Note: the PDK is modified. The flow below ran on ASAP7 with modified .lib files, in which the cells' delays, pin capacitances and power were randomly rescaled. The results are therefore not those of the original ASAP7. The other PDK files (.lef, .gds, wire RC) are unchanged.

<file path="config.mk">
export PLATFORM = asap7
export DESIGN_NAME = prefetch_queue
export DESIGN_NICKNAME = d
export VERILOG_FILES = /design/src/rtl/fetch_pkg.sv /design/src/rtl/inst_fifo.sv /design/src/rtl/prefetch_queue.sv
export SDC_FILE = /design/constraint.sdc
export NUM_CORES = 1
export LEC_CHECK = 0
export BC_NLDM_LIB_FILES = /design/modified/asap7sc7p5t_AO_RVT_FF_nldm_211120.lib /design/modified/asap7sc7p5t_INVBUF_RVT_FF_nldm_220122.lib /design/modified/asap7sc7p5t_OA_RVT_FF_nldm_211120.lib /design/modified/asap7sc7p5t_SIMPLE_RVT_FF_nldm_211120.lib /design/modified/asap7sc7p5t_SEQ_RVT_FF_nldm_220123.lib
export BUFFER_PORTS_ARGS = -buffer_cell BUFx4_ASAP7_75t_R
export CORE_MARGIN = 3
export CORE_UTILIZATION = 41
export CORNER = BC
export CTS_CLUSTER_SIZE = 24
export DETAILED_ROUTE_END_ITERATION = 10
export PLACE_DENSITY = 0.61
export SYNTH_ARGS = -nofsm -noshare
export SYNTH_HDL_FRONTEND = slang
export SYNTH_SLANG_ARGS = --single-unit
</file>
<file path="constraint.sdc">
# times in ps, capacitances in fF
create_clock -name i_clk -period 360 [get_ports i_clk]
set_clock_uncertainty 15 [all_clocks]
set_input_delay 90 -clock i_clk [delete_from_list [all_inputs] [get_ports i_clk]]
set_output_delay 90 -clock i_clk [all_outputs]
set_load 5 [all_outputs]
</file>
<file path="src/rtl/fetch_pkg.sv">
`default_nettype none
// ============================================================================
//  Module      : fetch_pkg
//  Description : Shared types and constants for the instruction prefetch
//                queue: fetch FSM state encoding, default instruction size
//                and reset PC, and clog2-derived width constants.
//  Revision    : 1.0  initial release
// ============================================================================
package fetch_pkg;

    // Address width of the fetch path
    localparam int unsigned c_PC_W         = 32;

    // Default instruction geometry and reset PC
    localparam int unsigned c_INST_BYTES   = 4;
    localparam logic [31:0] c_RESET_PC     = 32'h0000_0000;
    localparam int unsigned c_DEPTH        = 4;

    // Widths derived from the defaults
    localparam int unsigned c_INST_W       = c_INST_BYTES * 8;
    localparam int unsigned c_ALIGN_W      = $clog2(c_INST_BYTES);
    localparam int unsigned c_PTR_W        = $clog2(c_DEPTH);
    localparam int unsigned c_CNT_W        = $clog2(c_DEPTH) + 1;

    // Fetch FSM states
    typedef enum logic [1:0] {
        ST_FETCH   = 2'd0,   // requesting beats
        ST_FULL    = 2'd1,   // queue full, request idle
        ST_DISCARD = 2'd2    // waiting to drop a beat issued before a redirect
    } fetch_state_e;

endpackage
`default_nettype wire

</file>
<file path="src/rtl/inst_fifo.sv">
`default_nettype none
// ============================================================================
//  Module      : inst_fifo
//  Description : Synchronous FIFO with flush. A push is accepted while full
//                if a pop happens in the same cycle. Head data is read
//                straight from storage, so it is valid the cycle after push.
//  Revision    : 1.0  initial release
// ============================================================================
module inst_fifo
    import fetch_pkg::*;
#(
    parameter int unsigned WIDTH = 64,
    parameter int unsigned DEPTH = 4
)(
    input  logic                     i_clk,
    input  logic                     i_rst,
    input  logic                     i_flush,
    input  logic                     i_push,
    input  logic [WIDTH-1:0]         i_data,
    input  logic                     i_pop,
    output logic [WIDTH-1:0]         o_data,
    output logic                     o_full,
    output logic                     o_empty,
    output logic [$clog2(DEPTH):0]   o_count
);

    localparam int unsigned c_PTR_W = $clog2(DEPTH);

    if ((DEPTH < 2) || ((DEPTH & (DEPTH - 1)) != 0)) begin : g_bad_depth
        $error("inst_fifo: DEPTH must be a power of 2 and at least 2");
    end

    logic [WIDTH-1:0]   r_mem [DEPTH];
    logic [c_PTR_W-1:0] r_wr_ptr;
    logic [c_PTR_W-1:0] r_rd_ptr;
    logic [c_PTR_W:0]   r_count;
    logic               w_do_pop;
    logic               w_do_push;

    assign o_full    = (r_count == (c_PTR_W + 1)'(DEPTH));
    assign o_empty   = (r_count == '0);
    assign o_count   = r_count;
    assign o_data    = r_mem[r_rd_ptr];
    assign w_do_pop  = i_pop && !o_empty;
    assign w_do_push = i_push && (!o_full || w_do_pop);

    // Pointer and occupancy tracking; flush wins over push and pop
    always_ff @(posedge i_clk) begin
        if (i_rst || i_flush) begin
            r_wr_ptr <= '0;
            r_rd_ptr <= '0;
            r_count  <= '0;
        end else begin
            if (w_do_push) begin
                r_wr_ptr <= r_wr_ptr + 1'b1;
            end
            if (w_do_pop) begin
                r_rd_ptr <= r_rd_ptr + 1'b1;
            end
            if (w_do_push && !w_do_pop) begin
                r_count <= r_count + 1'b1;
            end else if (!w_do_push && w_do_pop) begin
                r_count <= r_count - 1'b1;
            end
        end
    end

    // Entry storage; contents are don't-care until written, so no reset
    always_ff @(posedge i_clk) begin
        if (w_do_push && !i_flush) begin
            r_mem[r_wr_ptr] <= i_data;
        end
    end

endmodule
`default_nettype wire

</file>
<file path="src/rtl/prefetch_queue.sv">
`default_nettype none
// ============================================================================
//  Module      : prefetch_queue
//  Description : Instruction prefetcher. Fetches instructions beat by beat
//                from memory (one beat outstanding), assembles them
//                big-endian and queues {instruction, pc} for a consumer.
//                A redirect flushes the queue and restarts at a new PC; a
//                beat already requested when the redirect arrives is dropped.
//  Revision    : 1.0  initial release
// ============================================================================
module prefetch_queue
    import fetch_pkg::*;
#(
    parameter int unsigned INST_BYTES = c_INST_BYTES,
    parameter int unsigned MEM_BYTES  = 1,
    parameter int unsigned DEPTH      = c_DEPTH,
    parameter logic [31:0] RESET_PC   = c_RESET_PC
)(
    input  logic                    i_clk,
    input  logic                    i_rst,
    input  logic                    i_redirect,
    input  logic [31:0]             i_redirect_pc,
    output logic                    o_mem_req,
    output logic [31:0]             o_mem_addr,
    input  logic                    i_mem_valid,
    input  logic [MEM_BYTES*8-1:0]  i_mem_data,
    output logic                    o_inst_valid,
    output logic [INST_BYTES*8-1:0] o_inst,
    output logic [31:0]             o_inst_pc,
    input  logic                    i_inst_ready
);

    localparam int unsigned c_BEATS     = INST_BYTES / MEM_BYTES;
    localparam int unsigned c_BEAT_W    = (c_BEATS > 1) ? $clog2(c_BEATS) : 1;
    localparam int unsigned c_I_W       = INST_BYTES * 8;
    localparam int unsigned c_M_W       = MEM_BYTES * 8;
    localparam int unsigned c_ASM_W     = (c_BEATS > 1) ? (c_I_W - c_M_W) : 1;
    localparam int unsigned c_ENTRY_W   = c_I_W + c_PC_W;
    localparam int unsigned c_Q_CNT_W   = $clog2(DEPTH) + 1;
    localparam int unsigned c_I_ALIGN_W = $clog2(INST_BYTES);
    localparam logic [31:0] c_ALIGN_MASK  = ~((32'd1 << c_I_ALIGN_W) - 32'd1);
    localparam logic [c_BEAT_W-1:0]  c_LAST_BEAT   = c_BEAT_W'(c_BEATS - 1);
    localparam logic [c_Q_CNT_W-1:0] c_ALMOST_FULL = c_Q_CNT_W'(DEPTH - 1);

    if ((MEM_BYTES == 0) || ((INST_BYTES % MEM_BYTES) != 0)) begin : g_bad_mem_bytes
        $error("prefetch_queue: MEM_BYTES must divide INST_BYTES");
    end
    if ((DEPTH < 2) || ((DEPTH & (DEPTH - 1)) != 0)) begin : g_bad_depth
        $error("prefetch_queue: DEPTH must be a power of 2 and at least 2");
    end

    fetch_state_e           r_state;
    fetch_state_e           w_state_nxt;
    logic [31:0]            r_fetch_pc;
    logic [c_BEAT_W-1:0]    r_beat;
    logic [c_ASM_W-1:0]     r_asm;
    logic [c_M_W-1:0]       w_beat_be;
    logic [c_I_W-1:0]       w_asm_word;
    logic                   w_beat_done;
    logic                   w_last_beat;
    logic                   w_push;
    logic                   w_pop;
    logic                   w_fills;
    logic                   w_full;
    logic                   w_empty;
    logic [c_Q_CNT_W-1:0]   w_count;
    logic [c_ENTRY_W-1:0]   w_head;

    // Byte-reverse the beat: its lowest-address byte becomes the most significant
    for (genvar m = 0; m < int'(MEM_BYTES); m++) begin : g_swap
        assign w_beat_be[(int'(MEM_BYTES) - 1 - m)*8 +: 8] = i_mem_data[m*8 +: 8];
    end

    // Earlier beats sit above the current one, giving big-endian order
    if (c_BEATS > 1) begin : g_multi_beat
        assign w_asm_word = {r_asm, w_beat_be};
    end else begin : g_single_beat
        assign w_asm_word = w_beat_be;
    end

    assign w_beat_done  = (r_state == ST_FETCH) && i_mem_valid;
    assign w_last_beat  = (r_beat == c_LAST_BEAT);
    assign w_pop        = o_inst_valid && i_inst_ready && !i_redirect;
    assign w_push       = w_beat_done && w_last_beat && !i_redirect && (!w_full || w_pop);
    assign w_fills      = w_push && !w_pop && (w_count == c_ALMOST_FULL);
    assign o_mem_addr   = r_fetch_pc + (32'(r_beat) * 32'(MEM_BYTES));
    assign o_inst_valid = !w_empty;
    assign o_inst       = w_head[c_ENTRY_W-1 -: c_I_W];
    assign o_inst_pc    = w_head[c_PC_W-1:0];

    // Next-state and request logic; redirect overrides all other transitions
    always_comb begin
        w_state_nxt = r_state;
        o_mem_req   = 1'b0;
        case (r_state)
            ST_FETCH: begin
                o_mem_req = 1'b1;
                if (w_fills) begin
                    w_state_nxt = ST_FULL;
                end
            end
            ST_FULL: begin
                if (w_pop) begin
                    w_state_nxt = ST_FETCH;
                end
            end
            ST_DISCARD: begin
                if (i_mem_valid) begin
                    w_state_nxt = ST_FETCH;
                end
            end
            default: w_state_nxt = ST_FETCH;
        endcase
        if (i_redirect) begin
            if (r_state == ST_DISCARD) begin
                // Still owed a stale beat unless it lands in this very cycle,
                // in which case waiting longer would stall with no request out
                w_state_nxt = i_mem_valid ? ST_FETCH : ST_DISCARD;
            end else if ((r_state == ST_FETCH) && !i_mem_valid) begin
                w_state_nxt = ST_DISCARD;
            end else begin
                w_state_nxt = ST_FETCH;
            end
        end
    end

    // FSM state register
    always_ff @(posedge i_clk) begin
        if (i_rst) begin
            r_state <= ST_FETCH;
        end else begin
            r_state <= w_state_nxt;
        end
    end

    // Fetch PC, beat counter and partial assembly
    always_ff @(posedge i_clk) begin
        if (i_rst) begin
            r_fetch_pc <= RESET_PC;
            r_beat     <= '0;
            r_asm      <= '0;
        end else if (i_redirect) begin
            r_fetch_pc <= i_redirect_pc & c_ALIGN_MASK;
            r_beat     <= '0;
            r_asm      <= '0;
        end else if (w_beat_done) begin
            if (w_last_beat) begin
                r_fetch_pc <= r_fetch_pc + 32'(INST_BYTES);
                r_beat     <= '0;
                r_asm      <= '0;
            end else begin
                r_beat     <= r_beat + 1'b1;
                r_asm      <= w_asm_word[c_ASM_W-1:0];
            end
        end
    end

    inst_fifo #(
        .WIDTH   (c_ENTRY_W),
        .DEPTH   (DEPTH)
    ) u_inst_fifo (
        .i_clk   (i_clk),
        .i_rst   (i_rst),
        .i_flush (i_redirect),
        .i_push  (w_push),
        .i_data  ({w_asm_word, r_fetch_pc}),
        .i_pop   (w_pop),
        .o_data  (w_head),
        .o_full  (w_full),
        .o_empty (w_empty),
        .o_count (w_count)
    );

endmodule
`default_nettype wire

</file>
<file path="asap7_excerpts/config.mk">
# From asap7/config.mk (excerpt)
# The design's config.mk overrides what is set with ?=.
export DONT_USE_CELLS          = *x1p*_ASAP7* *xp*_ASAP7*
export DONT_USE_CELLS          += SDF* ICG*
export PLACE_DENSITY ?= 0.60
export MIN_ROUTING_LAYER       ?= M2
export MIN_CLK_ROUTING_LAYER   ?= M4
export MAX_ROUTING_LAYER       ?= M7
</file>
<file path="asap7_excerpts/tech.lef">
# From asap7/lef/asap7_tech_1x_201209.lef (excerpt)
LAYER M1
  TYPE ROUTING ;
  DIRECTION VERTICAL ;
  PITCH 0.036 ;
  WIDTH 0.018 ;
END M1
LAYER M2
  TYPE ROUTING ;
  DIRECTION HORIZONTAL ;
  WIDTH 0.018 ;
  PITCH 0.045 0.036 ;
END M2
LAYER M3
  TYPE ROUTING ;
  DIRECTION VERTICAL ;
  PITCH 0.036 ;
  WIDTH 0.018 ;
END M3
LAYER M4
  TYPE ROUTING ;
  DIRECTION HORIZONTAL ;
  PITCH 0.048 ;
  WIDTH 0.024 ;
END M4
LAYER M5
  TYPE ROUTING ;
  DIRECTION VERTICAL ;
  PITCH 0.048 ;
  WIDTH 0.024 ;
END M5
LAYER M6
  TYPE ROUTING ;
  DIRECTION HORIZONTAL ;
  PITCH 0.064 ;
  WIDTH 0.032 ;
END M6
LAYER M7
  TYPE ROUTING ;
  DIRECTION VERTICAL ;
  PITCH 0.064 ;
  WIDTH 0.032 ;
  TYPE ROUTING ;
  DIRECTION VERTICAL ;
END M7
# From asap7/lef/asap7sc7p5t_28_R_1x_220121a.lef (excerpt)
SITE asap7sc7p5t
  CLASS CORE ;
  SIZE 0.054 BY 0.270 ;
END asap7sc7p5t
</file>
<file path="asap7_excerpts/setRC.tcl">
# From asap7/setRC.tcl (excerpt)
# Resistance in kohm and capacitance in fF, per um of wire. Final timing uses extracted values instead.
set_layer_rc -layer M2 -resistance 4.62311E-02 -capacitance 1.84542E-01
set_layer_rc -layer M3 -resistance 3.63251E-02 -capacitance 1.53955E-01
set_layer_rc -layer M4 -resistance 2.03083E-02 -capacitance 1.89434E-01
set_layer_rc -layer M5 -resistance 1.93005E-02 -capacitance 1.71593E-01
set_layer_rc -layer M6 -resistance 1.18619E-02 -capacitance 1.76146E-01
set_layer_rc -layer M7 -resistance 1.25311E-02 -capacitance 1.47030E-01
set_wire_rc -signal -resistance 3.23151E-02 -capacitance 1.73323E-01
set_wire_rc -clock -resistance 5.13971E-02 -capacitance 1.44549E-01
</file>
<file path="asap7_excerpts/modified/cells.lib">
/* Modified .lib (not the original ASAP7 values) */
/* Excerpt of the modified library that the flow read. Cells: for some kinds of gate, the type with
   the most instances after synthesis (run 1). Some cells of the worst setup path after layout (run
   1) are included. Some of that path's arcs have their delay table, with only the index points near
   the path's slews and loads. Where several tables fit an arc's edges, the slowest sets its delay;
   tables that set no delay on this path are left out. The other tables are samples, cut to their
   first index points. Units and nominal conditions, the same in each file, are given once.
   Everything else is left out. */
/* /design/modified/asap7sc7p5t_AO_RVT_FF_nldm_211120.lib (modified) */
library (asap7sc7p5t_AO_RVT_FF_nldm_211120) {
  delay_model : table_lookup;
  capacitive_load_unit (1,ff);
  leakage_power_unit : "1pW";
  time_unit : "1ps";
  voltage_unit : "1V";
  input_threshold_pct_fall : 50;
  input_threshold_pct_rise : 50;
  nom_voltage : 0.77;
  output_threshold_pct_fall : 50;
  output_threshold_pct_rise : 50;
  slew_lower_threshold_pct_fall : 10;
  slew_lower_threshold_pct_rise : 10;
  slew_upper_threshold_pct_fall : 90;
  slew_upper_threshold_pct_rise : 90;
  lu_table_template (delay_template_7x7_x1) {
    variable_1 : input_net_transition;
    variable_2 : total_output_net_capacitance;
  }
  power_lut_template (power_template_7x7_x1) {
    variable_1 : input_transition_time;
    variable_2 : total_output_net_capacitance;
  }
  cell (AO21x1_ASAP7_75t_R) {
    area : 0.08748;
    leakage_power () {
      value : 110.72;
    }
    pin (Y) {
      direction : output;
      function : "(A1 * A2) + (B)";
      timing () {
        related_pin : "B";
        timing_sense : positive_unate;
        timing_type : combinational;
        when : "(!A1 * A2)";
        cell_fall (delay_template_7x7_x1) {
          index_1 ("5, 10");
          index_2 ("0.72, 1.44");
          values ( \
            "14.0867, 16.1388", \
            "15.1347, 17.1883" \
          );
        }
      }
      internal_power () {
        related_pin : "B";
        when : "(!A1 * !A2)";
        rise_power (power_template_7x7_x1) {
          index_1 ("5, 10, 20");
          index_2 ("0.72, 1.44, 2.88");
          values ( \
            "0.0822116, 0.0860792, 0.0894333", \
            "0.0782641, 0.0814466, 0.0849182", \
            "0.0759528, 0.0788377, 0.082504" \
          );
        }
      }
    }
    pin (A1) {
      direction : input;
      capacitance : 0.626208;
    }
    pin (A2) {
      direction : input;
      capacitance : 0.640515;
    }
    pin (B) {
      direction : input;
      capacitance : 0.640808;
    }
  }
}
/* /design/modified/asap7sc7p5t_INVBUF_RVT_FF_nldm_220122.lib (modified) */
library (asap7sc7p5t_INVBUF_RVT_FF_nldm_211120) {
  lu_table_template (delay_template_7x7_x1) {
    variable_1 : input_net_transition;
    variable_2 : total_output_net_capacitance;
  }
  cell (BUFx12f_ASAP7_75t_R) {
    area : 0.26244;
    pin (Y) {
      direction : output;
      function : "A";
      timing () {
        related_pin : "A";
        timing_sense : positive_unate;
        timing_type : combinational;
        cell_fall (delay_template_7x7_x1) {
          index_1 ("20, 40");
          index_2 ("11.52, 23.04");
          values ( \
            "21.7929, 25.2492", \
            "26.9993, 30.57" \
          );
        }
      }
    }
    pin (A) {
      direction : input;
      capacitance : 3.38227;
    }
  }
  cell (BUFx24_ASAP7_75t_R) {
    area : 0.4374;
    pin (Y) {
      direction : output;
      function : "A";
      timing () {
        related_pin : "A";
        timing_sense : positive_unate;
        timing_type : combinational;
        cell_fall (delay_template_7x7_x1) {
          index_1 ("10, 20");
          index_2 ("23.04, 46.08");
          values ( \
            "26.05, 30.8021", \
            "29.9189, 34.6787" \
          );
        }
      }
    }
    pin (A) {
      direction : input;
      capacitance : 3.38956;
    }
  }
  cell (BUFx2_ASAP7_75t_R) {
    area : 0.0729;
    leakage_power () {
      value : 191.353;
    }
    pin (Y) {
      direction : output;
      function : "A";
    }
    pin (A) {
      direction : input;
      capacitance : 0.750155;
    }
  }
  cell (BUFx4_ASAP7_75t_R) {
    area : 0.10206;
    pin (Y) {
      direction : output;
      function : "A";
      timing () {
        related_pin : "A";
        timing_sense : positive_unate;
        timing_type : combinational;
        cell_fall (delay_template_7x7_x1) {
          index_1 ("5, 10");
          index_2 ("2.88, 5.76, 11.52");
          values ( \
            "22.1683, 25.1695, 30.1522", \
            "23.9299, 26.986, 31.9867" \
          );
        }
      }
    }
    pin (A) {
      direction : input;
      capacitance : 0.756556;
    }
  }
  cell (INVx1_ASAP7_75t_R) {
    area : 0.04374;
    leakage_power () {
      value : 60.6661;
    }
    pin (Y) {
      direction : output;
      function : "!A";
      timing () {
        related_pin : "A";
        timing_sense : negative_unate;
        timing_type : combinational;
        cell_rise (delay_template_7x7_x1) {
          index_1 ("5, 10, 20");
          index_2 ("0.72, 1.44, 2.88");
          values ( \
            "5.40546, 7.46082, 11.4855", \
            "6.94372, 9.21103, 13.2176", \
            "9.12066, 12.1323, 16.878" \
          );
        }
      }
    }
    pin (A) {
      direction : input;
      capacitance : 0.752088;
    }
  }
}
/* /design/modified/asap7sc7p5t_OA_RVT_FF_nldm_211120.lib (modified) */
library (asap7sc7p5t_OA_RVT_FF_nldm_211120) {
  lu_table_template (delay_template_7x7_x1) {
    variable_1 : input_net_transition;
    variable_2 : total_output_net_capacitance;
  }
  cell (OA211x2_ASAP7_75t_R) {
    area : 0.11664;
    pin (Y) {
      direction : output;
      function : "(A1 * B * C) + (A2 * B * C)";
      timing () {
        related_pin : "A1";
        timing_sense : positive_unate;
        timing_type : combinational;
        cell_fall (delay_template_7x7_x1) {
          index_1 ("20, 40, 80, 160");
          index_2 ("1.44, 2.88");
          values ( \
            "19.153, 21.2386", \
            "22.223, 24.3489", \
            "26.9494, 29.1666", \
            "34.1479, 36.516" \
          );
        }
      }
    }
    pin (A1) {
      direction : input;
      capacitance : 0.616929;
    }
    pin (A2) {
      direction : input;
      capacitance : 0.650278;
    }
    pin (B) {
      direction : input;
      capacitance : 0.498199;
    }
    pin (C) {
      direction : input;
      capacitance : 0.509878;
    }
  }
  cell (OA21x2_ASAP7_75t_R) {
    area : 0.10206;
    leakage_power () {
      value : 259.281;
    }
    pin (Y) {
      direction : output;
      function : "(A1 * B) + (A2 * B)";
    }
    pin (A1) {
      direction : input;
      capacitance : 0.704927;
    }
    pin (A2) {
      direction : input;
      capacitance : 0.739279;
    }
    pin (B) {
      direction : input;
      capacitance : 0.725406;
    }
  }
}
/* /design/modified/asap7sc7p5t_SIMPLE_RVT_FF_nldm_211120.lib (modified) */
library (asap7sc7p5t_SIMPLE_RVT_FF_nldm_250407) {
  lu_table_template (delay_template_7x7) {
    variable_1 : input_net_transition;
    variable_2 : total_output_net_capacitance;
  }
  power_lut_template (power_template_7x7) {
    variable_1 : input_transition_time;
    variable_2 : total_output_net_capacitance;
  }
  cell (AND2x2_ASAP7_75t_R) {
    area : 0.08748;
    cell_leakage_power : 226.646;
    leakage_power () {
      value : 226.646;
    }
    pin (Y) {
      direction : output;
      function : "(A * B)";
      timing () {
        related_pin : "A";
        timing_sense : positive_unate;
        timing_type : combinational;
        cell_rise (delay_template_7x7) {
          index_1 ("5, 10");
          index_2 ("1.44, 2.88");
          values ( \
            "10.5551, 12.3624", \
            "11.2596, 13.0652" \
          );
        }
      }
    }
    pin (A) {
      direction : input;
      capacitance : 0.599459;
    }
    pin (B) {
      direction : input;
      capacitance : 0.611632;
    }
  }
  cell (NAND2x1_ASAP7_75t_R) {
    area : 0.08748;
    cell_leakage_power : 120.488;
    leakage_power () {
      value : 120.488;
    }
    pin (Y) {
      direction : output;
      function : "(!A) + (!B)";
      timing () {
        related_pin : "A";
        timing_sense : negative_unate;
        timing_type : combinational;
        cell_rise (delay_template_7x7) {
          index_1 ("5, 10");
          index_2 ("0.72, 1.44, 2.88");
          values ( \
            "6.5917, 8.29362, 11.6019", \
            "7.98488, 9.69697, 13.0278" \
          );
        }
      }
      internal_power () {
        related_pin : "B";
        rise_power (power_template_7x7) {
          index_1 ("5, 10");
          index_2 ("0.72, 1.44");
          values ( \
            "0.194244, 0.212372", \
            "0.177162, 0.19289" \
          );
        }
      }
    }
    pin (A) {
      direction : input;
      capacitance : 1.23004;
    }
    pin (B) {
      direction : input;
      capacitance : 1.23183;
    }
  }
  cell (NOR2x1_ASAP7_75t_R) {
    area : 0.08748;
    cell_leakage_power : 70.6443;
    leakage_power () {
      value : 70.6443;
    }
    pin (Y) {
      direction : output;
      function : "(!A * !B)";
      timing () {
        related_pin : "A";
        timing_sense : negative_unate;
        timing_type : combinational;
        cell_rise (delay_template_7x7) {
          index_1 ("5, 10");
          index_2 ("0.72, 1.44");
          values ( \
            "5.56019, 7.10824", \
            "6.55892, 8.15638" \
          );
        }
      }
    }
    pin (A) {
      direction : input;
      capacitance : 1.1766;
    }
    pin (B) {
      direction : input;
      capacitance : 1.19253;
    }
  }
  cell (OR3x1_ASAP7_75t_R) {
    area : 0.08748;
    cell_leakage_power : 106.298;
    leakage_power () {
      value : 106.298;
    }
    pin (Y) {
      direction : output;
      function : "(A) + (B) + (C)";
      timing () {
        related_pin : "A";
        timing_sense : positive_unate;
        timing_type : combinational;
        cell_rise (delay_template_7x7) {
          index_1 ("5, 10");
          index_2 ("0.72, 1.44, 2.88");
          values ( \
            "12.5818, 15.2033, 20.1169", \
            "14.3542, 16.979, 21.9021" \
          );
        }
      }
    }
    pin (A) {
      direction : input;
      capacitance : 0.764823;
    }
    pin (B) {
      direction : input;
      capacitance : 0.717429;
    }
    pin (C) {
      direction : input;
      capacitance : 0.756134;
    }
  }
  cell (TIELOx1_ASAP7_75t_R) {
    area : 0.04374;
    cell_leakage_power : 2.41266;
    leakage_power () {
      value : 2.41266;
    }
    pin (L) {
      direction : output;
      function : "0";
    }
  }
  cell (XNOR2x2_ASAP7_75t_R) {
    area : 0.16038;
    cell_leakage_power : 240.809;
    leakage_power () {
      value : 240.809;
    }
    pin (Y) {
      direction : output;
      function : "(A * B) + (!A * !B)";
      timing () {
        related_pin : "A";
        timing_sense : non_unate;
        timing_type : combinational;
        cell_rise (delay_template_7x7) {
          index_1 ("5, 10, 20");
          index_2 ("1.44, 2.88, 5.76");
          values ( \
            "14.5147, 16.1019, 18.9514", \
            "15.3235, 16.9144, 19.7611", \
            "16.739, 18.328, 21.182" \
          );
        }
      }
    }
    pin (A) {
      direction : input;
      capacitance : 1.27704;
    }
    pin (B) {
      direction : input;
      capacitance : 1.19692;
    }
  }
}
/* /design/modified/asap7sc7p5t_SEQ_RVT_FF_nldm_220123.lib (modified) */
library (asap7sc7p5t_SEQ_RVT_FF_nldm_220123) {
  lu_table_template (delay_template_7x7) {
    variable_1 : input_net_transition;
    variable_2 : total_output_net_capacitance;
  }
  power_lut_template (passive_power_template_7x1) {
    variable_1 : input_transition_time;
  }
  cell (DFFHQNx1_ASAP7_75t_R) {
    area : 0.2916;
    leakage_power () {
      value : 220.019;
    }
    pin (QN) {
      direction : output;
      function : "IQN";
    }
    pin (CLK) {
      direction : input;
      capacitance : 0.51679;
      internal_power () {
        when : "(!D * !QN)";
        fall_power (passive_power_template_7x1) {
          index_1 ("5, 10, 20");
          values ( \
            "0.664244, 0.658882, 0.65411" \
          );
        }
      }
    }
    pin (D) {
      direction : input;
      capacitance : 0.615136;
    }
    ff (IQN,IQNN) {
      clocked_on : "CLK";
      next_state : "!D";
    }
  }
  cell (DFFHQNx3_ASAP7_75t_R) {
    area : 0.32076;
    pin (QN) {
      direction : output;
      function : "IQN";
      timing () {
        related_pin : "CLK";
        timing_sense : non_unate;
        timing_type : rising_edge;
        cell_fall (delay_template_7x7) {
          index_1 ("5, 10, 20, 40");
          index_2 ("5.76, 11.52, 23.04");
          values ( \
            "59.9799, 69.1637, 83.0262", \
            "61.6862, 70.8719, 84.7338", \
            "64.71, 73.8972, 87.7391", \
            "69.0406, 78.2294, 92.0835" \
          );
        }
      }
    }
    pin (CLK) {
      direction : input;
      capacitance : 0.516952;
    }
    pin (D) {
      direction : input;
      capacitance : 0.615425;
    }
    ff (IQN,IQNN) {
      clocked_on : "CLK";
      next_state : "!D";
    }
  }
}
</file>
# results with the modified .lib
* Word-level counts from Yosys, hierarchy flattened
Memories as Yosys holds them, arrays and structs flattened. A register that Yosys moved wholly into a read port is not among the register bits. Cells that the tools add are included.
Cells by class: muxes and demuxes 20, equal/unequal tests 8, add/sub/neg operators 7, reduce and logical (&&, ||, !) cells 33
Operators with widths (number):
- 32-bit two-way mux | 3
- 32-bit by 2-bit adder with 32-bit output | 1
- 32-bit by 3-bit adder with 32-bit output (second input constant) | 1
- 24-bit two-way mux | 1
- 2-bit two-way mux | 10
- 1-bit logical AND | 14
- 1-bit zero test | 7
- 2-bit by 1-bit adder with 2-bit output (second input constant) | 3
- 3-bit two-way mux | 2
- 3-bit inequality test (second input constant) | 2
- 2-bit one-hot mux with 3 select lines | 1
- 2-bit nonzero test | 3
- 2-bit == test (second input constant) | 2
- 2-bit AND reduction | 2
- 3-bit by 1-bit adder with 3-bit output (second input constant) | 1
- 3-bit by 2-bit == test with 1-bit output (second input constant) | 1
- 3-bit == test (second input constant) | 1
- 3-bit zero test | 1
- 1-bit logical OR | 3
- 1-bit two-way mux | 3
- 3-bit by 2-bit inequality test with 1-bit output (second input constant) | 1
- 3-bit AND reduction | 1
- 3-bit by 1-bit subtractor with 3-bit output (second input constant) | 1
- 2-bit by 1-bit == test with 1-bit output (second input constant) | 1
- 2 further kinds | 2
Word-level totals: word-level logic and storage cells 77, memories 1, bits in writable memories 256, output and inout bits 98, register bits after elaboration 67
Memory list:
- u_inst_fifo.r_mem | words 4, bits a word 64, rd ports 1, clocked after Yosys merged registers in 1, wr ports 1, RTL line inst_fifo.sv:33 | logic [WIDTH-1:0] r_mem [DEPTH];

* Depth between registers and ports, before layout
Gate-level depths: netlist (run 1).
depth in word-level cells 11, depth in mapped cells 8, gate-level depth less buffers 5

* By module
From an unflattened synthesis (run 1), not the netlist that was laid out.
Second synthesis, totals: cells, all modules 1879, area total of the unflattened synthesis 230.320 um^2
By module, submodules not included:
- inst_fifo | instances 1, area each 182.833 um^2, cells each 1479
- prefetch_queue | instances 1, area each 47.487 um^2, cells each 400

* Least setup slack after synthesis (run 1)
Ideal clock, no wire load.
path type input to register, start input i_mem_valid, end memory u_inst_fifo.r_mem[0][10], setup time 16.4 ps, required time 328.6 ps, setup slack 66.8 ps, buffers on the path 4, cell stages on the path 8, arrival time 261.9 ps, path through AND3x1 > AND3x1 > BUFx2 > AND4x1 > BUFx2 > BUFx2 > BUFx2 > OA21x2
On the way: longest elaborated chain between the ends 8
Ends and longest elaborated chain:
- start, declared | RTL line prefetch_queue.sv:25 | input logic i_mem_valid,
- 1-bit logical AND | RTL line prefetch_queue.sv:81 | assign w_beat_done = (r_state == ST_FETCH) && i_mem_valid;
- 1-bit logical AND (3 in a row) | RTL line prefetch_queue.sv:84 | assign w_push = w_beat_done && w_last_beat && !i_redirect && (!w_full || w_pop);
- 1-bit logical AND | RTL line inst_fifo.sv:45 | assign w_do_push = i_push && (!o_full || w_do_pop);
- 1-bit logical AND | RTL line inst_fifo.sv:70 | if (w_do_push && !i_flush) begin
- 1-bit two-way mux | RTL line inst_fifo.sv:70
- 1-bit two-way mux (implied by the code) | RTL line inst_fifo.sv:71 | r_mem[r_wr_ptr] <= i_data;
- end, declared | RTL line inst_fifo.sv:33
No other way between the ends.

* The excerpt's cells in the synthesized netlist (run 1)
Cells by type:
- DFFHQNx1 | number 315, area of all instances 91.854 um^2
- NAND2x1 | number 207, area of all instances 18.108 um^2
- INVx1 | number 176, area of all instances 7.698 um^2
- AO21x1 | number 171, area of all instances 14.959 um^2
- AND2x2 | number 141, area of all instances 12.335 um^2
- BUFx2 | number 120, area of all instances 8.748 um^2
- OA21x2 | number 115, area of all instances 11.737 um^2
- OA211x2 | number 90, area of all instances 10.498 um^2
- NOR2x1 | number 87, area of all instances 7.611 um^2
- OR3x1 | number 32, area of all instances 2.799 um^2
- XNOR2x2 | number 10, area of all instances 1.604 um^2
- BUFx12f | number 1, area of all instances 0.262 um^2
- TIELOx1 | number 1, area of all instances 0.044 um^2
- types not in the excerpt (23) | number 235, area of all instances 26.740 um^2
- all cells | number 1701, area of all instances 214.997 um^2

* Slew, load and delay along the final worst setup path (run 1)
Loads are pin plus wire capacitance. Wire resistance can move a delay away from a plain table lookup.
Launch: path type register to output, clock arrival at the launching flip-flop 82.7 ps
Arc by arc:
- DFFHQNx3 | arc CLK to QN, edges rise to fall, input wire delay 0.0 ps, slew at the input 16.0 ps, fanout 3, load capacitance 6.57 fF, cell delay 64.5 ps
- BUFx12f | arc A to Y, edges fall to fall, input wire delay 0.8 ps, slew at the input 32.7 ps, fanout 6, load capacitance 16.98 fF, cell delay 25.9 ps
- BUFx24 | arc A to Y, edges fall to fall, input wire delay 1.2 ps, slew at the input 16.6 ps, fanout 38, load capacitance 39.51 fF, cell delay 27.4 ps
- OA211x2 | arc A1 to Y, edges fall to fall, input wire delay 17.1 ps, slew at the input 58.1 ps, fanout 1, load capacitance 0.76 fF, cell delay 23.3 ps
- AO21x1 | arc B to Y, edges fall to fall, input wire delay 0.1 ps, slew at the input 7.2 ps, fanout 1, load capacitance 0.87 fF, cell delay 15.0 ps
- BUFx4 | arc A to Y, edges fall to fall, input wire delay 0.1 ps, slew at the input 9.1 ps, fanout 1, load capacitance 5.47 fF, cell delay 25.9 ps
At the end point: arrival time 284.9 ps, required time 255.0 ps, setup slack -29.9 ps

# results with the modified .lib
==> flow_metrics.env, run 1 <==
export IMPL_ir_worst_vdd_mv=3.53
export IMPL_path_delay_family="buffers and inverters"
export IMPL_period_needed_ps=390
export IMPL_firstDrtPassIters=4
export IMPL_port_buffers=138
export IMPL_violations="negative setup slack"
export IMPL_synth_warning_count=1
export IMPL_cts_buffers=17
export IMPL_worst_path_largest_cell_delay_ps=65
export IMPL_drive_above_1_share_pct=34.1
export IMPL_antenna_violating_nets_post_route=0
export IMPL_crit_buf_inv=3
export IMPL_n_antenna_cell=0
export IMPL_ys_types=36
export IMPL_slowest_stage="DFFHQNx3"
export IMPL_min_delay_worst_endpoint="r_fetch_pc[23]"
export IMPL_routed_wl_mm=5.02
export IMPL_ys_seq_area_share_pct=42.7
export IMPL_clkLatencyLatePin_ps=83
export IMPL_max_slew_margin_pct=65.2
export IMPL_worstSetupStartpointType="flip-flop"
export IMPL_dp_slack_ps=43.4
export IMPL_final_core_util_pct=47.0
export IMPL_criticalPathCategory="reg -> out"
export IMPL_dp_hpwl_mm=3.26
export IMPL_reg2regPathDepth=5
export IMPL_clock_sinks=315
export IMPL_placed_area_um2=230
export IMPL_setup_tns_ps=-1205
export IMPL_dr_first_iter_drc_count=267
export IMPL_grt_use_total_pct=6.97
export IMPL_rsz0062_at_grt="yes"
export IMPL_row_count=83
export IMPL_worstPathCellList="BUFx12f, BUFx24, OA211x2, AO21x1, BUFx4"
export IMPL_cts_buffer_depth=3
export IMPL_fin_ws_ps=-29.9
export IMPL_crit_required_ps=255
export IMPL_root_buffer="BUFx8"
export IMPL_r2r_slack_ps=52
export IMPL_grt_first_pass_wirelength_mm=7.46
export IMPL_cp_max_fo=38
export IMPL_area_delta_synth_final_pct=11.9
export IMPL_wl_per_cell_um=2.56
export IMPL_grt_pass1_vias=13000
export IMPL_die_height_um=28.9
export IMPL_cp_end_kind="output pin"
export IMPL_worstReg2RegEnd="r_fetch_pc[31]"
export IMPL_hold_violations=0
export IMPL_dieArea_um2=835
export IMPL_fin_nets=1830
export IMPL_cp_arrival_ps=285
export IMPL_final_setup_viol_count=62
export IMPL_hold_slack_ps=7.26
export IMPL_gp_congestion=0.545
export IMPL_power_density_mw_per_mm2=9420
export IMPL_max_cap_viol_count=0
export IMPL_leakage_nw=344
export IMPL_period_share_pct=108
export IMPL_final_cell_mix="DFFHQNx1 (313), NAND2x1 (201), INVx1 (175), AO21x1 (164), AND2x2 (141)"
export IMPL_start_util_pct=42.0
export IMPL_fmax_mhz=2570
export IMPL_grt_max_degree=63
export IMPL_final_common_cell="DFFHQNx1"
export IMPL_die_x_um=28.9
export IMPL_ys_flop_type="DFFHQNx1"
export IMPL_cts_tree="done"
export IMPL_tightest_slew_ps=111
export IMPL_ys_ff_latch=315
export IMPL_slew_violations=0
export IMPL_hold_depth=3
export IMPL_netlist_area_um2=215
export IMPL_vias=14500
export IMPL_hp_start="i_redirect_pc[23]"
export IMPL_drc=0
export IMPL_cts_max_level=1
export IMPL_r2r_start="r_fetch_pc[12]"
export IMPL_avgViaCountPerCell=7.40
export IMPL_core_area_um2=512
export IMPL_hp_class="in -> reg"
export IMPL_synth_area_per_cell_um2=0.126
export IMPL_grt_remaining_overflow=0
export IMPL_ios=143
export IMPL_async_flop_share_pct=0
export IMPL_final_cell_area_um2=241
export IMPL_status="complete, but fails checks"
export IMPL_syn_instance_count=1701
export IMPL_clk_pin_slew_ps=19
[what timing repair did]
action	4_1_cts	5_1_grt
cloned	4	4
setup buffers	3	2
resized for setup	24	84
hold buffers	0	0
pin swaps	1	21
setup endpoints to repair	62	62
[cell families (layout without fill, tap and decap cells)]
kind of cell,count (synthesis),after routing,synth area share (%)
AOI/OAI and AO/OA,511,511,24.8
xor gates and xnor gates,11,11,0.821
buffers and inverters,308,398,8.33
DFF,315,315,42.7
other,1,2,0.0203
and+or+nand+nor,555,555,23.3
[power by group]
group	switching [mW]	internal, mW
Combinational	0.107	0.0798
Clock	0.479	0.349
Sequential	0.0280	1.22
Total	0.614	1.65
[worst max-delay path by stage]
| stage | slack [ps] | to | from | cells after the start |
|---|---|---|---|---|
| 2_1_floorplan | 67 | u_inst_fifo.r_mem[0][10] | i_mem_valid | 8 |
| 3_3_place_gp | 45 | u_inst_fifo.r_mem[3][35] | i_mem_valid | 7 |
| 3_5_place_dp | 43 | u_inst_fifo.r_mem[3][34] | i_mem_valid | 7 |
| 4_1_cts | -26 | o_inst[18] | flip-flop | 5 |
| 5_1_grt | -38 | o_inst[24] | flip-flop | 4 |
| 6_report | -30 | o_inst[14] | flip-flop | 5 |
[final cells by class]
class                      count  area [um2]
sequential                   315        91.9
tie                            2      0.0875
clock buffer                  24        5.53
tap                          166        4.84
fill                        2611         271
multi-input combinational   1077         106
inverter                     176        7.74
timing repair buffer         196        24.4
clock inverter                 2       0.452
[sequential cells by signal (all words and copies together) (netlist names), named ones only]
name	flops
r_asm	24
r_beat	2
r_fetch_pc	30
r_state	2
u_inst_fifo.o_count	3
u_inst_fifo.r_mem	248
u_inst_fifo.r_rd_ptr	2
u_inst_fifo.r_wr_ptr	2
[layer usage]
| layer | vias to the layer above | wire, um | share of wire, % | GRT usage, % |
|---|---|---|---|---|
| M7 | - | 0 | 0 | 0 |
| M6 | 0 | 0 | 0 | 0 |
| M5 | 0 | 134 | 2.7 | 1.16 |
| M4 | 103 | 503 | 10 | 2.58 |
| M3 | 638 | 2350 | 47 | 14.0 |
| M2 | 8000 | 2030 | 40 | 16.1 |
| M1 | 5750 | - | - | - |
[per-stage QoR]
| step | power, mW | instances |
|---|---|---|
| after floorplan | 1.42 | 1702 |
| after global placement | 1.48 | 1921 |
| after detailed placement | 1.48 | 1921 |
| after CTS | 2.28 | 1954 |
| after global routing | 2.32 | 1958 |
| final | 2.27 | 1958 |
[synth_stat cells (all sizes together), types with 2 or more instances]
library cell | number | area, um2
OA211 | 90 | 10.5
AND2 | 141 | 12.3
AO22 | 4 | 0.539
OR5 | 4 | 0.467
AND4 | 10 | 1.02
DFFHQN | 315 | 91.9
AOI21 | 117 | 13.6
NOR3 | 5 | 0.802
INV | 176 | 7.70
NAND2 | 207 | 18.1
XNOR2 | 10 | 1.60
OR4 | 18 | 1.85
AOI211 | 2 | 0.350
NOR2 | 87 | 7.61
OR3 | 33 | 2.90
AND3 | 28 | 2.45
AO32 | 4 | 0.467
OAI21 | 4 | 0.467
NAND3 | 4 | 0.642
OA21 | 115 | 11.7
AO21 | 171 | 15.0
BUF | 132 | 10.2
OR2 | 9 | 0.787
AND5 | 9 | 1.05
[worst min-delay path, cell delays in order]
cell     delay, ps
BUFx4           19
OAI21x1          7
OAI22x1          4
(Power assumes the default switching activity.)
==> run 2: changes to the inputs <==
--- a/config.mk
+++ b/config.mk
@@ -12,6 +12,7 @@
 export CORNER = BC
 export CTS_CLUSTER_SIZE = 24
 export DETAILED_ROUTE_END_ITERATION = 10
+export MAX_ROUTING_LAYER = M5
 export PLACE_DENSITY = 0.61
 export SYNTH_ARGS = -nofsm -noshare
 export SYNTH_HDL_FRONTEND = slang
# results with the modified .lib
==> run 2 against run 1 <==
Net effect:
- die area is the same
- combinational power is essentially flat
- non-clock buffer count up 15
- maximum frequency up 1.1%
- register-to-register slack got worse by 3 ps
- the run still ends with negative setup slack unresolved
- critical endpoint is now o_inst_pc[31]
- first-iteration DRC count fell by 3.4%
- cell count rose by 0.66%
==> flow_metrics.env, run 2 (synthesis gave the netlist of run 1 again) <==
export IMPL_die_height_um=28.9
export IMPL_n_antenna_cell=0
export IMPL_ios=143
export IMPL_cts_max_level=1
export IMPL_multiInputGateArea_um2=106
export IMPL_fin_nets=1845
export IMPL_die_x_um=28.9
export IMPL_drc=0
export IMPL_grt_first_pass_wirelength_mm=7.76
export IMPL_rsz0062_at_grt="yes"
export IMPL_cts_hold_buf=0
export IMPL_max_slew_margin_pct=58.2
export IMPL_violations="negative setup slack"
export IMPL_drive_above_1_share_pct=34.8
export IMPL_avgViaCountPerCell=7.47
export IMPL_grt_use_total_pct=9.48
export IMPL_final_setup_viol_count=62
export IMPL_root_buffer="BUFx8"
export IMPL_gp_congestion=0.576
export IMPL_use_m4_pct=2.63
export IMPL_hp_class="in -> reg"
export IMPL_wl_m3_mm=2.47
export IMPL_leakage_nw=366
export IMPL_largest_reg_flops=248
export IMPL_period_share_pct=107
export IMPL_cp_end_kind="output pin"
export IMPL_final_cell_mix="DFFHQNx1 (313), NAND2x1 (202), INVx1 (175), AO21x1 (160), AND2x2 (141)"
export IMPL_cp_max_fo=6
export IMPL_core_area_um2=512
export IMPL_routed_wl_mm=5.21
export IMPL_port_buffers=138
export IMPL_worstSetupStartpointType="flip-flop"
export IMPL_grt_pass1_vias=13300
export IMPL_clkLatencyLatePin_ps=84
export IMPL_wl_m4_um=498
export IMPL_vias=14700
export IMPL_period_needed_ps=386
export IMPL_wl_per_cell_um=2.64
export IMPL_power_density_mw_per_mm2=9270
export IMPL_nFillCells=2587
export IMPL_tightest_slew_ps=134
export IMPL_cts_tree="done"
export IMPL_max_cap_viol_count=0
export IMPL_fin_ws_ps=-25.8
export IMPL_final_common_cell="DFFHQNx1"
export IMPL_dr_first_iter_drc_count=258
export IMPL_criticalPathCategory="reg -> out"
export IMPL_grt_use_m2_pct=16.6
export IMPL_dieArea_um2=835
export IMPL_hold_violations=0
export IMPL_firstDrtPassIters=4
export IMPL_drt_m2_wl_mm=2.10
export IMPL_dp_slack_ps=41.4
export IMPL_crit_required_ps=255
export IMPL_setup_tns_ps=-1229
export IMPL_fmax_mhz=2590
export IMPL_clk_pin_slew_ps=18
export IMPL_ir_worst_vdd_mv=4.30
export IMPL_grt_max_degree=50
export IMPL_row_count=83
export IMPL_grt_busiest_layer="M2"
export IMPL_cts_buffers=17
export IMPL_reg_largest_list="u_inst_fifo.r_mem: 248 flops, r_fetch_pc: 30 flops, r_asm: 24 flops"
export IMPL_top_register="u_inst_fifo.r_mem"
export IMPL_cts_buffer_depth=3
export IMPL_m3_usage_pct=14.8
export IMPL_status="complete, but fails checks"
export IMPL_seq_area_um2=91.9
export IMPL_slew_violations=0
export IMPL_dp_hpwl_mm=3.26
export IMPL_antenna_violating_nets_post_route=0
export IMPL_area_delta_synth_final_pct=13.9
export IMPL_grt_remaining_overflow=0
export IMPL_cp_arrival_ps=281
export IMPL_start_util_pct=42.0
export IMPL_clock_sinks=315
-- run 2: cell count changes in the layout (fill, tap and decap cells not counted), moves of 2 or more --
cell / previous run / this run
BUFx12f: 5 / 10
BUFx6f: 47 / 61
AO21x1: 164 / 160
BUFx10: 1 / 3
BUFx16f: 17 / 22
BUFx2: 7 / 5
AO21x2: 7 / 11
BUFx4: 105 / 94
-- run 2: layer usage --
layer  vias to the layer above  part of all wire (%)
M7                           -                     0
M6                           0                     0
M5                           0                   2.8
M4                         113                   9.6
M3                         655                    47
M2                        8170                    40
M1                        5778                     -
-- run 2: metrics by stage --
step | instances | area [um2] | utilization [%] | total power [mW] | hold slack (ps)
global placement | 1920 | 230 | 44.9 | 1.48 | 25.0
CTS | 1968 | 244 | 47.6 | 2.28 | 4.18
finish | 1971 | 245 | 47.8 | 2.27 | 7.56
detailed placement | 1920 | 230 | 44.9 | 1.48 | 25.3
floorplan | 1702 | 215 | - | 1.42 | 24.3
global route | 1971 | 245 | 47.8 | 2.32 | 3.26
-- run 2: worst max-delay path, stage by stage, from the launching register on --
cell      delay, ps
DFFHQNx3         67
BUFx6f           29
BUFx8            32
NAND2x1           5
OA211x2          19
AO21x2           20
BUFx6f           18
-- run 2: final timing paths --
path | from | endpoint | slack (ps) | cells after the start
worst max-delay path | flip-flop | o_inst_pc[31] | -26 | 6
worst min-delay path | i_redirect_pc[23] | r_fetch_pc[23] | 8 | 3
worst max register to register | r_fetch_pc[12] | r_fetch_pc[31] | 48 | 5
worst min register to register | u_inst_fifo.r_mem[2][11] | u_inst_fifo.r_mem[2][11] | 25 | 1
-- run 2: repair_timing --
item	4_1_cts	5_1_grt
pin swaps	1	2
cloned	19	3
setup buffers	5	0
gates resized for setup	113	20
endpoints found under the setup margin	62	62
-- run 2: area by class of cell --
cell class                 count  area share [%]
tap                          166            1.98
clock inverter                 1           0.167
clock buffer                  23            2.25
multi-input combinational   1077            43.2
tie                            2          0.0357
timing repair buffer         211            11.7
sequential                   315            37.5
inverter                     176            3.15
-- run 2: power by group --
| part | total, mW | switching, mW | internal (mW) |
|---|---|---|---|
| registers | 1.25 | 0.0282 | 1.22 |
| clock network | 0.828 | 0.478 | 0.350 |
| logic | 0.188 | 0.107 | 0.0810 |
| total | 2.27 | 0.614 | 1.65 |
